File: src/rtl/sequenciador_ram64_pkg.sv
// Shared constants, state encoding and length clamp for the RAM64 sequencer.
package sequenciador_ram64_pkg;

  localparam int LARGURA          = 16;
  localparam int BITS_ENDERECO    = 6;
  localparam int BITS_COMPRIMENTO = 7;
  localparam int PROFUNDIDADE     = 64;

  // Longest useful operation: one pass over every RAM word.
  localparam logic [BITS_COMPRIMENTO-1:0] COMPRIMENTO_MAX = 7'd64;

  typedef enum logic [1:0] {
    OCIOSO     = 2'd0,
    EXECUTANDO = 2'd1,
    CONCLUIDO  = 2'd2
  } estado_t;

  // Lengths beyond the RAM depth would only revisit words, so cap them.
  function automatic logic [BITS_COMPRIMENTO-1:0] limitar_comprimento(
    input logic [BITS_COMPRIMENTO-1:0] c
  );
    return (c > COMPRIMENTO_MAX) ? COMPRIMENTO_MAX : c;
  endfunction

endpackage

File: src/rtl/contador_endereco_wrap.sv
// Loadable RAM address register; increments wrap naturally from 63 to 0.
module contador_endereco_wrap
  import sequenciador_ram64_pkg::*;
(
  input  logic                     i_clk,
  input  logic                     i_rst,
  input  logic                     i_carregar,
  input  logic [BITS_ENDERECO-1:0] i_valor,
  input  logic                     i_incrementar,
  output logic [BITS_ENDERECO-1:0] o_endereco
);

  logic [BITS_ENDERECO-1:0] r_endereco;

  // Load has priority over increment; the width provides the modulo-64 wrap.
  always_ff @(posedge i_clk or posedge i_rst) begin
    if (i_rst) begin
      r_endereco <= '0;
    end else if (i_carregar) begin
      r_endereco <= i_valor;
    end else if (i_incrementar) begin
      r_endereco <= r_endereco + 1'b1;
    end
  end

  assign o_endereco = r_endereco;

endmodule

File: src/rtl/sequenciador_ram64.sv
// Command sequencer owning the RAM64 ports: fills a wrapping address range
// with an arithmetic sequence, or reads it back into a 16-bit checksum.
module sequenciador_ram64
  import sequenciador_ram64_pkg::*;
(
  input  logic                        clock_principal,
  input  logic                        reset,
  input  logic                        iniciar,
  input  logic                        modo,
  input  logic [BITS_ENDERECO-1:0]    endereco_base,
  input  logic [BITS_COMPRIMENTO-1:0] comprimento,
  input  logic [LARGURA-1:0]          valor_inicial,
  input  logic [LARGURA-1:0]          passo,
  input  logic [LARGURA-1:0]          dados_saida_ram,
  output logic [LARGURA-1:0]          dados_entrada_ram,
  output logic [BITS_ENDERECO-1:0]    endereco_ram,
  output logic                        write_ram,
  output logic                        ocupado,
  output logic                        concluido,
  output logic [LARGURA-1:0]          soma
);

  estado_t                     r_estado;
  logic                        r_modo;
  logic [LARGURA-1:0]          r_dados;
  logic [LARGURA-1:0]          r_passo;
  logic [BITS_COMPRIMENTO-1:0] r_contador;
  logic [LARGURA-1:0]          r_soma;

  logic                        w_aceitar;
  logic                        w_executando;
  logic [BITS_COMPRIMENTO-1:0] w_comprimento;
  logic [BITS_ENDERECO-1:0]    w_endereco;

  assign w_aceitar     = (r_estado == OCIOSO) && iniciar;
  assign w_executando  = (r_estado == EXECUTANDO);
  assign w_comprimento = limitar_comprimento(comprimento);

  contador_endereco_wrap u_endereco (
    .i_clk         (clock_principal),
    .i_rst         (reset),
    .i_carregar    (w_aceitar),
    .i_valor       (endereco_base),
    .i_incrementar (w_executando),
    .o_endereco    (w_endereco)
  );

  // Control FSM plus data/step accumulator and checksum; one word per cycle.
  always_ff @(posedge clock_principal or posedge reset) begin
    if (reset) begin
      r_estado   <= OCIOSO;
      r_modo     <= 1'b0;
      r_dados    <= '0;
      r_passo    <= '0;
      r_contador <= '0;
      r_soma     <= '0;
    end else begin
      case (r_estado)
        OCIOSO: begin
          if (iniciar) begin
            r_modo     <= modo;
            r_dados    <= valor_inicial;
            r_passo    <= passo;
            r_contador <= w_comprimento;
            r_soma     <= '0;
            r_estado   <= (w_comprimento != '0) ? EXECUTANDO : CONCLUIDO;
          end
        end
        EXECUTANDO: begin
          if (r_modo) begin
            r_soma <= r_soma + dados_saida_ram;
          end
          r_dados    <= r_dados + r_passo;
          r_contador <= r_contador - 1'b1;
          if (r_contador == 7'd1) begin
            r_estado <= CONCLUIDO;
          end
        end
        CONCLUIDO: begin
          r_estado <= OCIOSO;
        end
        default: begin
          r_estado <= OCIOSO;
        end
      endcase
    end
  end

  // Strobes decode straight from the state register, so an async reset
  // drops write_ram without waiting for a clock edge.
  assign ocupado           = w_executando;
  assign write_ram         = w_executando && !r_modo;
  assign concluido         = (r_estado == CONCLUIDO);
  assign endereco_ram      = w_endereco;
  assign dados_entrada_ram = r_dados;
  assign soma              = r_soma;

endmodule

File: config.mk
export PLATFORM = ihp-sg13g2
export DESIGN_NAME = sequenciador_ram64
export DESIGN_NICKNAME = d
export VERILOG_FILES = /design/src/rtl/sequenciador_ram64_pkg.sv /design/src/rtl/contador_endereco_wrap.sv /design/src/rtl/sequenciador_ram64.sv
export SDC_FILE = /design/constraint.sdc
export NUM_CORES = 1
export LEC_CHECK = 0
export CORE_UTILIZATION = 45
export DETAILED_ROUTE_END_ITERATION = 8
export DONT_BUFFER_PORTS = 1
export GPL_TIMING_DRIVEN = 0
export SYNTH_ARGS = -nofsm -noshare
export SYNTH_HDL_FRONTEND = slang
export SYNTH_SLANG_ARGS = --single-unit
File: constraint.sdc
create_clock -name clock_principal -period 2.7 [get_ports clock_principal]
set_clock_uncertainty 0.2 [all_clocks]
set_input_delay 0.54 -clock clock_principal [delete_from_list [all_inputs] [get_ports clock_principal]]
set_output_delay 0.54 -clock clock_principal [all_outputs]
set_load 0.1 [all_outputs]
Word-level counts from Yosys, hierarchy flattened
Cells that the tools add are included.
{ "totals": {"elab_cells": 43, "regBits": 64} }
{ "op_classes": {"muxes": 14, "n_reduce_logical": 11, "add_sub_neg": 4, "order_cmp": 1, "eq_ne": 6} }
{ "ops": {"columns": ["operator", "n"], "rows": [
  ["16-bit one-hot mux with 2 select lines", 2],
  ["16-bit 2-to-1 mux", 3],
  ["16-bit adder", 2],
  ["7-bit 2-to-1 mux", 2],
  ["7-bit one-hot mux with 2 select lines", 1],
  ["6-bit 2-to-1 mux", 2],
  ["7-bit by 1-bit equality test with 1-bit output (second input constant)", 1],
  ["7-bit greater-than comparator (second input constant)", 1],
  ["7-bit nonzero test", 1],
  ["7-bit by 1-bit subtractor with 7-bit output (second input constant)", 1],
  ["6-bit by 1-bit adder with 6-bit output (second input constant)", 1],
  ["2-bit 2-to-1 mux", 3],
  ["2-bit AND reduction", 3],
  ["2-bit inequality test (second input constant)", 2],
  ["2-bit one-hot mux with 2 select lines", 1],
  ["2-bit nonzero test", 2],
  ["3-bit AND reduction", 1],
  ["2-bit by 1-bit equality test with 1-bit output (second input constant)", 1],
  ["2-bit equality test (second input constant)", 1],
  ["1-bit logical AND", 2],
  ["2-bit zero test", 1],
  ["2-bit by 1-bit inequality test with 1-bit output (second input constant)", 1],
  ["1-bit zero test", 1]
]} }

Longest topological paths before layout
Gate-level depths: netlist of run 1.
{ "logic_depth": {"depth_word": 6, "ltp_mapped": 13} }

By module
Synthesis of run 1 repeated with hierarchy kept, for this count alone.
{ "hier_totals": {"hier_cells": 556, "area_unflattened_um2": 7922.6} }
{ "by_module_without_submodules": {"columns": ["mod", "area_per_inst_um2", "cells_per_inst", "n_inst"], "rows": [
  ["sequenciador_ram64", 7320.2, 517, 1],
  ["contador_endereco_wrap", 602.4, 39, 1]
]} }

Least setup slack after synthesis of run 1
No wires, ideal clock.
{ "synth_path": {"path_kind": "reg-to-reg", "from": "register r_dados[0], in the netlist dados_entrada_ram[0]", "to": "register r_dados[13], in the netlist dados_entrada_ram[13]", "period_less_slack_ns": 2.299, "setup_ns": 0.138, "t_arrival_ns": 1.961, "n_path_buf": 1, "setup_slack_ns": 0.401, "path_stages_with_launch": 13, "cell_sequence": "dfrbpq_1 > nand2_2 > o21ai_1 > nand3_1 > a221oi_1 > buf_2 > o21ai_1 > a221oi_1 > o21ai_1 > and2_1 > xnor2_1 > o21ai_1 > a221oi_1"} }
{ "synth_via": {"elab_chain_cells": 2} }
{ "synth_lines": {"columns": ["item", "line", "rtl"], "rows": [
  ["start, declared", "sequenciador_ram64.sv:25", "logic [LARGURA-1:0] r_dados;"],
  ["start signal, assigned", "sequenciador_ram64.sv:62", "r_dados <= valor_inicial;"],
  ["start signal, assigned", "sequenciador_ram64.sv:73", "r_dados <= r_dados + r_passo;"],
  ["16-bit adder", "sequenciador_ram64.sv:73", null],
  ["16-bit one-hot mux with 2 select lines", "sequenciador_ram64.sv:58", "case (r_estado)"]
]} }
No other way between the ends.
A chain may end at the register's enable or synchronous reset.

Worst setup path in the final report of run 1
Ends and elaborated chain as after synthesis.

==> metrics.log, run 1 <==
[metrics] leading register cell type out of synthesis: sg13g2_dfrbpq_1
[metrics] period utilisation layout: 93.5%
[metrics] count of warnings emitted by yosys: 1
[metrics] Switching Fraction: 45.1%
[metrics] peak ir drop on the vdd network: 0.0108 V
[metrics] Max transition margin: 63.9%
[metrics] proportion of layout cells with a drive suffix above 1: 4.82%
[metrics] slew at the pin closest to its max-slew limit: 0.904 ns
[metrics] antenna viol nets, final: 0
[metrics] number of buffers on the longest clock path: 2
[metrics] path class of the lowest-slack min-delay path: flop to flop
[metrics] RSZ-0062 raised after global routing: false
[metrics] y dimension of the die: 165 um
[metrics] buffer cell driving the clock tree root: sg13g2_buf_4
[metrics] outcome: finished, violations left
[metrics] leading area contributor after synthesis: sg13g2_dfrbpq_1
[metrics] instance count of the mapped netlist: 534
[metrics] Critical Path Sink Type: flop
[metrics] Post-Synthesis Cell Area: 7560 sq um
[metrics] Final Routed Wirelength: 17.8 mm
[metrics] clock sinks: 64
[metrics] power per cell area: 738 nW/um^2
[metrics] net count of the finished layout: 648
[metrics] kind of start point of the critical path: flop
[metrics] max_cap viols: 0
[metrics] DRC violations left: 0
[metrics] relative contribution of combinational cells to total power: 34.4%
[metrics] Site Rows: 33
[metrics] final worst hold slack: 0.0864 ns
[metrics] fraction of the core area covered by cells at the end of the flow: 50.8%
[metrics] switching power total: 0.00272 W
[metrics] synthesized netlist net count: 599
[metrics] via count of the first global-routing pass: 3807
[metrics] final number of hold-violating endpoints: 0
[metrics] antenna violations before repair: 0
[metrics] via count normalized by instance count: 6.88
[metrics] GRT Residual Overflow: 0
[metrics] Detailed Routing Iterations Pass 1: 4
[metrics] tap cell count: 0
[metrics] Die Span X: 165 um
[metrics] area inside the core boundary: 16100 sq um
[metrics] max-fanout violation count: 1
[metrics] Final GP Congestion: 0.556
[metrics] count of vias placed by the detailed router: 3999
[metrics] count of input and output buffers: 0
[metrics] clock latency reported for the late side of the worst-skew pair: 0.33 ns
[metrics] starting density of the core: 47.0%
[metrics] library cell with the highest instance count after synthesis: sg13g2_o21ai_1
[metrics] number of antenna cells inserted: 0
[metrics] fin. max-slew vios: 0
[metrics] post-CTS clock slew at the launch and capture registers of the worst setup and hold paths: 0.03 ns
[metrics] Sum Neg Setup Slack: 0 ns
[metrics] violations in the final reports: max-fanout violations
[metrics] worst-path maximum fanout: 5
[metrics] DR WL/cell: 30.6 um
[metrics] time the final worst path needs with I/O delays and setup: 2.53 ns
[metrics] mean cell area of the mapped netlist: 14.2 sq um
[metrics] Finish-stage setup viols: 0
[metrics] most used standard cells in the synthesized netlist: sg13g2_o21ai_1, sg13g2_dfrbpq_1, sg13g2_nand2_1, sg13g2_nor2_1, sg13g2_a21oi_1
[metrics] number of distinct standard cells referenced by the synthesized netlist: 29
[metrics] Total GRT Usage: 8.90%
[metrics] total die area: 27100 sq um
[metrics] Sequential Power Share: 53.7%
[metrics] maximum clock rate: 0.396 GHz
[metrics] largest net degree at the start of global routing: 17
[metrics] CTS H-tree lvls: 4
[metrics] data required time of the worst path: 2.68 ns
[metrics] cell internal pwr: 0.00332 W
[metrics] biggest area contributors in the synthesized netlist: sg13g2_dfrbpq_1, sg13g2_o21ai_1, sg13g2_nand2_1, sg13g2_nor2_1, sg13g2_a21oi_1
[metrics] sequential area share after synthesis: 41.5%
[metrics] clock buffers created by TritonCTS: 17
[metrics] TritonCTS clock tree: built
[metrics] synth-to-layout area growth: 8.25%
[metrics] placed wire-length estimate: 14.2 mm
[metrics] pre-CTS worst setup slack: -0.0530 ns
[metrics] minimum setup slack in the final design: 0.175 ns
[metrics] number of DRC markers in iteration 0: 301
[metrics] Leakage: 534 nW
[metrics] post-synth top area share: 41.5%
[metrics] I/O pin cnt: 106
[metrics] Power Total: 0.00604 W
[metrics] Clock power frac: 11.9%
[metrics] arrival time at the worst endpoint: 2.51 ns
[metrics] critical setup path kind: flop to flop
[metrics] Synth Register Bits: 64
[metrics] first-pass GRT wire length: 26.7 mm
[path summary, 6_finish.rpt]
kind | depth (start not counted) | end | from | slack (ns)
worst max register to register | 13 | dados_entrada_ram[13] | dados_entrada_ram[0] | 0.17
worst max-delay path | 13 | dados_entrada_ram[13] | dados_entrada_ram[0] | 0.17
min in group asynchronous | 3 | soma[1] | reset | 0.48
worst min-delay path | 2 | r_contador[4] | r_contador[4] | 0.09
worst min register to register | 2 | r_contador[4] | r_contador[4] | 0.09
max in group asynchronous | 5 | dados_entrada_ram[11] | reset | 1.23
[registers in the layout, summed over array words and instances (netlist names)]
signal	count
dados_entrada_ram	16
r_passo	16
soma	16
r_contador	7
u_endereco.o_endereco	6
r_estado	2
r_modo	1
[layout make-up]
class                           instances  area (sq um)
Fill cell                             951          7920
Multi-Input combinational cell        408          4040
Timing Repair Buffer                   30           220
Buffer                                 28           207
Sequential cell                        64          3140
Inverter                               34           185
Clock buffer                           17           392
[stage by stage]
stage,cells,cell area (sq um)
detailed placement,563,7770
global placement,534,7560
floorplan,534,7560
global route,581,8190
CTS,580,8180
finish,581,8190
[placed cells by master (no fill, tap or decap), drive strengths merged, types with 7 or more instances in the layout]
cell | netlist | routed
and2 | 19 | 19
a22oi | 17 | 17
nor2 | 48 | 48
inv | 34 | 34
nand3 | 25 | 25
a21o | 12 | 12
nor2b | 12 | 12
mux2 | 14 | 14
xor2 | 13 | 13
buf | 28 | 75
xnor2 | 14 | 14
dfrbpq | 64 | 64
o21ai | 76 | 76
nand4 | 7 | 7
a21oi | 37 | 37
nor3 | 9 | 9
a221oi | 14 | 14
nand2 | 56 | 56
nand2b | 8 | 8
[routing by layer]
metal / vias to the layer above / wire (um) / GRT usage, %
Metal1: 2005 / - / -
Metal2: 1876 / 8970 / 21.8
Metal3: 116 / 8250 / 14.5
Metal4: 2 / 525 / 0.118
Metal5: - / 2 / 0
[kinds of logic (layout without fill, tap and decap cells)]
group,after synthesis,in the layout,synth area share (%)
AO/OA/AOI/OAI,156,156,20.7
buffers and inverters,62,109,5.18
AND/OR/NAND/NOR,211,211,24.1
XOR/XNOR,27,27,5.18
multiplexers,14,14,3.36
flip-flops,64,64,41.5
[what timing repair did]
item,4_1_cts,5_1_grt
hold buffers,0,0
setup endpoints to repair,3,2
setup buffers,0,1
resized for setup,4,2
pin swaps,0,1
[power by group through the flow]
stage                     logic (W)  registers, W  clock network (W)
final                       0.00208       0.00324           0.000720
after global routing        0.00232       0.00331           0.000769
after global placement      0.00192       0.00325                  0
after detailed placement    0.00204       0.00326                  0
after CTS                   0.00205       0.00325           0.000731
after floorplan             0.00165       0.00312                  0
[worst max-delay path: stages (launching register included)]
cell             delay (ns)
sg13g2_dfrbpq_2        0.35
sg13g2_nand2_2         0.12
sg13g2_o21ai_1         0.19
sg13g2_nand3_1         0.17
sg13g2_a221oi_1        0.19
sg13g2_buf_2           0.15
sg13g2_o21ai_1         0.13
sg13g2_a221oi_1        0.18
sg13g2_buf_2           0.13
sg13g2_o21ai_1         0.12
sg13g2_and2_1          0.12
sg13g2_xnor2_1         0.11
sg13g2_o21ai_1         0.08
sg13g2_a221oi_1        0.15
Note: power is estimated with default switching activity, not from simulation.
==> run 2, diff against run 1 <==
Settings changed: CORE_ASPECT_RATIO set to 0.75.
==> metrics.log, run 2 (synthesis results as in run 1) <==
[metrics] outcome: finished, violations left (unchanged)
[metrics] violations in the final reports: max-fanout violations (unchanged)
[metrics] first-pass GRT wire length: 28.4 mm (was 26.7 mm)
[metrics] Max transition margin: 64.0% (was 63.9%)
[metrics] Total GRT Usage: 9.55% (was 8.90%)
[metrics] antenna viol nets, final: 0 (unchanged)
[metrics] starting density of the core: 46.2% (was 47.0%)
[metrics] GRT Residual Overflow: 0 (unchanged)
[metrics] area inside the core boundary: 16400 sq um (was 16100 sq um)
[metrics] minimum setup slack in the final design: 0.202 ns (was 0.175 ns)
[metrics] total die area: 27200 sq um (was 27100 sq um)
[metrics] Site Rows: 29 (was 33)
[metrics] RSZ-0062 raised after global routing: false (unchanged)
[metrics] number of antenna cells inserted: 0 (unchanged)
[metrics] post-route cell area: 8530 sq um (was 8190 sq um)
[metrics] clock buffers created by TritonCTS: 17 (unchanged)
[metrics] worst hold path startpoint: r_contador[4] (unchanged)
[metrics] buffer cell driving the clock tree root: sg13g2_buf_8 (was sg13g2_buf_4)
[metrics] max-fanout violation count: 1 (unchanged)
[metrics] critical setup path kind: flop to flop (unchanged)
[metrics] routed length on Metal3: 9.45 mm (was 8.25 mm)
[metrics] antenna violations before repair: 0 (unchanged)
[metrics] y dimension of the die: 147 um (was 165 um)
[metrics] Critical Path Sink Type: flop (unchanged)
[metrics] Sum Neg Setup Slack: 0 ns (unchanged)
[metrics] via count of the first global-routing pass: 3909 (was 3807)
[metrics] clock sinks: 64 (unchanged)
[metrics] tap cell count: 0 (unchanged)
[metrics] final number of hold-violating endpoints: 0 (unchanged)
[metrics] pre-CTS worst setup slack: 0.0182 ns (was -0.0530 ns)
[metrics] clock latency reported for the late side of the worst-skew pair: 0.31 ns (was 0.33 ns)
[metrics] Final GP Congestion: 0.515 (was 0.556)
[metrics] DRC violations left: 0 (unchanged)
[metrics] count of buffers added by post-CTS timing repair for setup: 0 (unchanged)
[metrics] fin. max-slew vios: 0 (unchanged)
[metrics] net count of the finished layout: 646 (was 648)
[metrics] most frequent cells in the layout: sg13g2_o21ai_1, sg13g2_dfrbpq_1, sg13g2_nand2_1 (was sg13g2_o21ai_1, sg13g2_dfrbpq_1, sg13g2_buf_1, sg13g2_nand2_1, sg13g2_nor2_1)
[metrics] post-CTS clock slew at the launch and capture registers of the worst setup and hold paths: 0.03 ns (about the same)
[metrics] path class of the lowest-slack min-delay path: flop to flop (unchanged)
[metrics] kind of start point of the critical path: flop (unchanged)
[metrics] Metal2 wire length: 8.83 mm (was 8.97 mm)
[metrics] Leakage: 542 nW (was 534 nW)
[metrics] number of buffers on the longest clock path: 2 (unchanged)
[metrics] worst-path maximum fanout: 7 (was 5)
[metrics] via count normalized by instance count: 6.80 (was 6.88)
[metrics] TritonCTS clock tree: built (unchanged)
[metrics] Final Routed Wirelength: 18.8 mm (was 17.8 mm)
[metrics] launch instance of the worst register-to-register path: soma[1] (was dados_entrada_ram[0])
[metrics] number of DRC markers in iteration 0: 318 (was 301)
[metrics] time the final worst path needs with I/O delays and setup: 2.50 ns (was 2.53 ns)
[metrics] largest net degree at the start of global routing: 17 (unchanged)
[metrics] maximum clock rate: 0.400 GHz (was 0.396 GHz)
[metrics] reg2reg end: soma[12] (was dados_entrada_ram[13])
[metrics] Finish-stage setup viols: 0 (unchanged)
[metrics] count of vias placed by the detailed router: 3937 (was 3999)
[metrics] count of input and output buffers: 0 (unchanged)
[metrics] filler cell count in the final layout: 940 (was 951)
[metrics] max_cap viols: 0 (unchanged)
[metrics] synth-to-layout area growth: 12.8% (was 8.25%)
[metrics] slew at the pin closest to its max-slew limit: 0.904 ns (about the same)
[metrics] Detailed Routing Iterations Pass 1: 4 (unchanged)
[metrics] peak ir drop on the vdd network: 0.00685 V (was 0.0108 V)
[metrics] I/O pin cnt: 106 (unchanged)
[metrics] proportion of layout cells with a drive suffix above 1: 4.66% (was 4.82%)
[metrics] period utilisation layout: 92.5% (was 93.5%)
[metrics] Power Total: 0.00656 W (was 0.00604 W)
[metrics] final worst hold slack: 0.103 ns (was 0.0864 ns)
[metrics] DR WL/cell: 32.5 um (was 30.6 um)
[metrics] internal reg-to-reg setup slack: 0.20 ns (was 0.17 ns)
[metrics] Hold Path Stages: 2 (unchanged)
[metrics] data required time of the worst path: 2.69 ns (was 2.68 ns)
[metrics] routed length on Metal4: 518 um (was 525 um)
[metrics] placed wire-length estimate: 15.2 mm (was 14.2 mm)
[metrics] CTS H-tree lvls: 4 (unchanged)
[metrics] total cell area at the placement stage: 7770 sq um (about the same)
[metrics] r2r worst-path depth: 12 (was 13)
[metrics] most frequent standard cell in the layout excluding fill and tap cells: sg13g2_o21ai_1 (unchanged)
[metrics] hold path endpoint: r_contador[4] (unchanged)
[metrics] Die Span X: 185 um (was 165 um)
[metrics] arrival time at the worst endpoint: 2.49 ns (was 2.51 ns)
[metrics] power per cell area: 769 nW/um^2 (was 738 nW/um^2)
[run 2: changes by cell type in the layout (fill, tap and decap cells not counted)]
cell / change
sg13g2_buf_16: +16
sg13g2_buf_8: -15
sg13g2_buf_1: -2
sg13g2_buf_4: -1
sg13g2_dfrbpq_1: +1
sg13g2_dfrbpq_2: -1
[run 2: stage by stage]
stage	instances	utilization [%]
after detailed placement	562	47.5
after global placement	534	46.2
after floorplan	534	-
after CTS	579	52.1
final	579	52.1
after global routing	579	52.1
[run 2: worst max-delay path by stage]
stage	from	endpoint	cells after the start
floorplan	dados_entrada_ram[0]	dados_entrada_ram[13]	12
global placement	dados_entrada_ram[0]	dados_entrada_ram[13]	12
detailed placement	dados_entrada_ram[0]	dados_entrada_ram[13]	12
CTS	dados_entrada_ram[0]	dados_entrada_ram[13]	12
global route	dados_entrada_ram[4]	dados_entrada_ram[13]	12
finish	soma[1]	soma[12]	12
[run 2: metal layers]
| layer | track usage (%) | part of all wire, % | vias to the layer above |
|---|---|---|---|
| Metal5 | 0 | 0 | - |
| Metal4 | 0 | 2.8 | 0 |
| Metal3 | 17.1 | 50 | 110 |
| Metal2 | 21.4 | 47 | 1822 |
| Metal1 | - | - | 2005 |
[run 2: area by class of cell]
cell class,instances,area [sq um],share of cell area [%]
Multi-Input combinational cell,408,4040,47.4
Buffer,28,207,2.43
Sequential cell,64,3140,36.8
Timing Repair Buffer,28,205,2.40
Inverter,34,185,2.17
Clock buffer,17,749,8.79
[run 2: power breakdown]
group | total, W | internal (W) | switching [W]
combinational | 0.00209 | 0.000899 | 0.00119
sequential | 0.00324 | 0.00197 | 0.00127
clock | 0.00124 | 0.000886 | 0.000350
total | 0.00656 | 0.00375 | 0.00281
[run 2: timing repair]
item	CTS	global route
resized for setup	1	5
pin swaps	0	0
setup endpoints to repair	1	5
hold buffers	0	0
hold endpoints to repair	0	0
[run 2: critical path, cell delays in order, from the launching register on]
cell,delay [ns]
sg13g2_dfrbpq_1,0.46
sg13g2_buf_1,0.23
sg13g2_nand4_1,0.12
sg13g2_nand3_1,0.10
sg13g2_or3_1,0.12
sg13g2_a21oi_1,0.08
sg13g2_nor4_2,0.24
sg13g2_a21oi_1,0.14
sg13g2_a21oi_1,0.15
sg13g2_a221oi_1,0.10
sg13g2_or3_1,0.18
sg13g2_and4_1,0.09
sg13g2_or4_1,0.18
==> run 3, diff against run 2 <==
Settings changed: CAP_MARGIN set to 15, PLACE_DENSITY set to 0.66.
==> metrics.log, run 3 (synthesis results as in run 1) <==
[metrics] Switching Fraction: 43.0% (was 42.8%)
[metrics] critical setup path kind: flop to flop (unchanged)
[metrics] Sequential Power Share: 49.3% (about the same)
[metrics] Clock power frac: 18.8% (about the same)
[metrics] Critical Path Sink Type: flop (unchanged)
[metrics] cell internal pwr: 0.00376 W (was 0.00375 W)
[metrics] slew at the pin closest to its max-slew limit: 0.895 ns (was 0.904 ns)
[metrics] post-CTS clock slew at the launch and capture registers of the worst setup and hold paths: 0.03 ns (about the same)
[metrics] Power Total: 0.00658 W (was 0.00656 W)
[metrics] final number of hold-violating endpoints: 0 (unchanged)
[metrics] path class of the lowest-slack min-delay path: flop to flop (unchanged)
[metrics] violations in the final reports: max-fanout violations (unchanged)
[metrics] area inside the core boundary: 16400 sq um (unchanged)
[metrics] fin. max-slew vios: 0 (unchanged)
[metrics] Max transition margin: 64.3% (was 64.0%)
[metrics] clock latency reported for the late side of the worst-skew pair: 0.29 ns (was 0.31 ns)
[metrics] worst hold path startpoint: r_contador[4] (unchanged)
[metrics] antenna violations before repair: 0 (unchanged)
[metrics] period utilisation layout: 93.1% (was 92.5%)
[metrics] Sum Neg Setup Slack: 0 ns (unchanged)
[metrics] maximum clock rate: 0.398 GHz (was 0.400 GHz)
[metrics] largest net degree at the start of global routing: 17 (unchanged)
[metrics] max-fanout violation count: 1 (unchanged)
[metrics] Final Routed Wirelength: 18.6 mm (was 18.8 mm)
[metrics] relative contribution of combinational cells to total power: 31.8% (about the same)
[metrics] peak ir drop on the vdd network: 0.00883 V (was 0.00685 V)
[metrics] kind of start point of the critical path: flop (unchanged)
[metrics] clock buffers created by TritonCTS: 17 (unchanged)
[metrics] power per cell area: 771 nW/um^2 (was 769 nW/um^2)
[metrics] arrival time at the worst endpoint: 2.49 ns (about the same)
[metrics] launch instance of the worst register-to-register path: soma[4] (was soma[1])
[metrics] number of gates resized after cts: 1 (unchanged)
[metrics] total die area: 27200 sq um (unchanged)
[metrics] clock sinks: 64 (unchanged)
[metrics] r2r worst-path depth: 11 (was 12)
[metrics] DR WL/cell: 32.1 um (was 32.5 um)
[metrics] final worst hold slack: 0.0960 ns (was 0.103 ns)
[metrics] Detailed Routing Iterations Pass 1: 4 (unchanged)
[metrics] count of vias placed by the detailed router: 3976 (was 3937)
[metrics] synth-to-layout area growth: 12.9% (was 12.8%)
[metrics] switching power total: 0.00283 W (was 0.00281 W)
[metrics] placed cells: 563 (was 562)
[metrics] Final GP Congestion: 0.505 (was 0.515)
[metrics] GRT Residual Overflow: 0 (unchanged)
[metrics] I/O pin cnt: 106 (unchanged)
[metrics] via count of the first global-routing pass: 3953 (was 3909)
[metrics] number of DRC markers in iteration 0: 293 (was 318)
[metrics] start point of the critical path: soma[4] (was soma[1])
[metrics] CTS H-tree lvls: 4 (unchanged)
[metrics] worst-path maximum fanout: 6 (was 7)
[metrics] Die Span X: 185 um (unchanged)
[metrics] data required time of the worst path: 2.67 ns (was 2.69 ns)
[metrics] Leakage: 543 nW (was 542 nW)
[metrics] Hold Path Stages: 2 (unchanged)
[metrics] count of input and output buffers: 0 (unchanged)
[metrics] most frequent cells in the layout: sg13g2_o21ai_1, sg13g2_dfrbpq_1, sg13g2_buf_1, sg13g2_nand2_1, sg13g2_nor2_1 (was sg13g2_o21ai_1, sg13g2_dfrbpq_1, sg13g2_nand2_1)
[metrics] pre-CTS worst setup slack: 0.0702 ns (was 0.0182 ns)
[metrics] max_cap viols: 0 (unchanged)
[metrics] number of antenna cells inserted: 0 (unchanged)
[metrics] buffer cell driving the clock tree root: sg13g2_buf_8 (unchanged)
[metrics] Site Rows: 29 (unchanged)
[metrics] most frequent standard cell in the layout excluding fill and tap cells: sg13g2_o21ai_1 (unchanged)
[metrics] number of buffers on the longest clock path: 2 (unchanged)
[metrics] time the final worst path needs with I/O delays and setup: 2.51 ns (was 2.50 ns)
[metrics] TritonCTS clock tree: built (unchanged)
[metrics] count of buffers added by post-CTS timing repair for setup: 0 (unchanged)
[metrics] Finish-stage setup viols: 0 (unchanged)
[metrics] proportion of layout cells with a drive suffix above 1: 5.17% (was 4.66%)
[metrics] minimum setup slack in the final design: 0.186 ns (was 0.202 ns)
[metrics] net count of the finished layout: 647 (was 646)
[metrics] outcome: finished, violations left (unchanged)
[metrics] antenna viol nets, final: 0 (unchanged)
[metrics] Total GRT Usage: 9.49% (was 9.55%)
[metrics] via count normalized by instance count: 6.86 (was 6.80)
[metrics] filler cell count in the final layout: 917 (was 940)
[metrics] DRC violations left: 0 (unchanged)
[metrics] y dimension of the die: 147 um (unchanged)
[metrics] placed wire-length estimate: 14.9 mm (was 15.2 mm)
[metrics] tap cell count: 0 (unchanged)
[metrics] first-pass GRT wire length: 28.4 mm (about the same)
[metrics] number of buffers inserted by hold repair at cts: 0 (unchanged)
[metrics] starting density of the core: 46.2% (unchanged)
[metrics] final cell count without fillers: 580 (was 579)
-- run 3: worst paths after layout --
kind / end / slack, ns
setup reg to reg: soma[12] / 0.19
setup / recovery: soma[12] / 0.19
min in group asynchronous: r_passo[2] / 0.57
max in group asynchronous: r_passo[10] / 1.09
hold reg to reg: r_contador[4] / 0.1
hold / removal: r_contador[4] / 0.1
-- run 3: cell type report --
class / instances / area [sq um] / share of cell area [%]
multi-input combinational: 408 / 4040 / 47.3
sequential: 64 / 3150 / 36.9
clock buffer: 17 / 749 / 8.77
timing repair buffer: 29 / 210 / 2.46
buffer: 28 / 207 / 2.42
inverter: 34 / 185 / 2.17
-- run 3: stage by stage --
step	utilization [%]	instance area, sq um
after global routing	52.2	8540
final	52.2	8540
after detailed placement	47.5	7770
after CTS	52.1	8530
after global placement	46.2	7560
after floorplan	-	7560
-- run 3: routing by layer --
layer	share of wire, %	global-route usage [%]	routed length (um)	up-vias
Metal2	49	21.8	9120	1857
Metal4	2.4	0.0826	438	0
Metal3	49	16.5	9070	110
Metal5	0	0	0	-
Metal1	-	-	-	2009
-- run 3: power by group through the flow --
stage | sequential, W | clock [W] | combinational [W]
4_1_cts | 0.00324 | 0.00125 | 0.00207
6_report | 0.00325 | 0.00124 | 0.00210
3_3_place_gp | 0.00324 | 0 | 0.00192
2_1_floorplan | 0.00312 | 0 | 0.00165
5_1_grt | 0.00331 | 0.00130 | 0.00236
3_5_place_dp | 0.00325 | 0 | 0.00206
-- run 3: worst max-delay path, stage by stage, from the launching register on --
cell             delay (ns)
sg13g2_dfrbpq_1        0.51
sg13g2_nor2_1          0.15
sg13g2_or4_1           0.26
sg13g2_nand2_1         0.05
sg13g2_a21oi_1         0.08
sg13g2_nor4_2          0.27
sg13g2_a21oi_1         0.14
sg13g2_a21oi_1         0.17
sg13g2_a221oi_1        0.11
sg13g2_or3_1           0.19
sg13g2_and4_1          0.09
sg13g2_or4_1           0.17
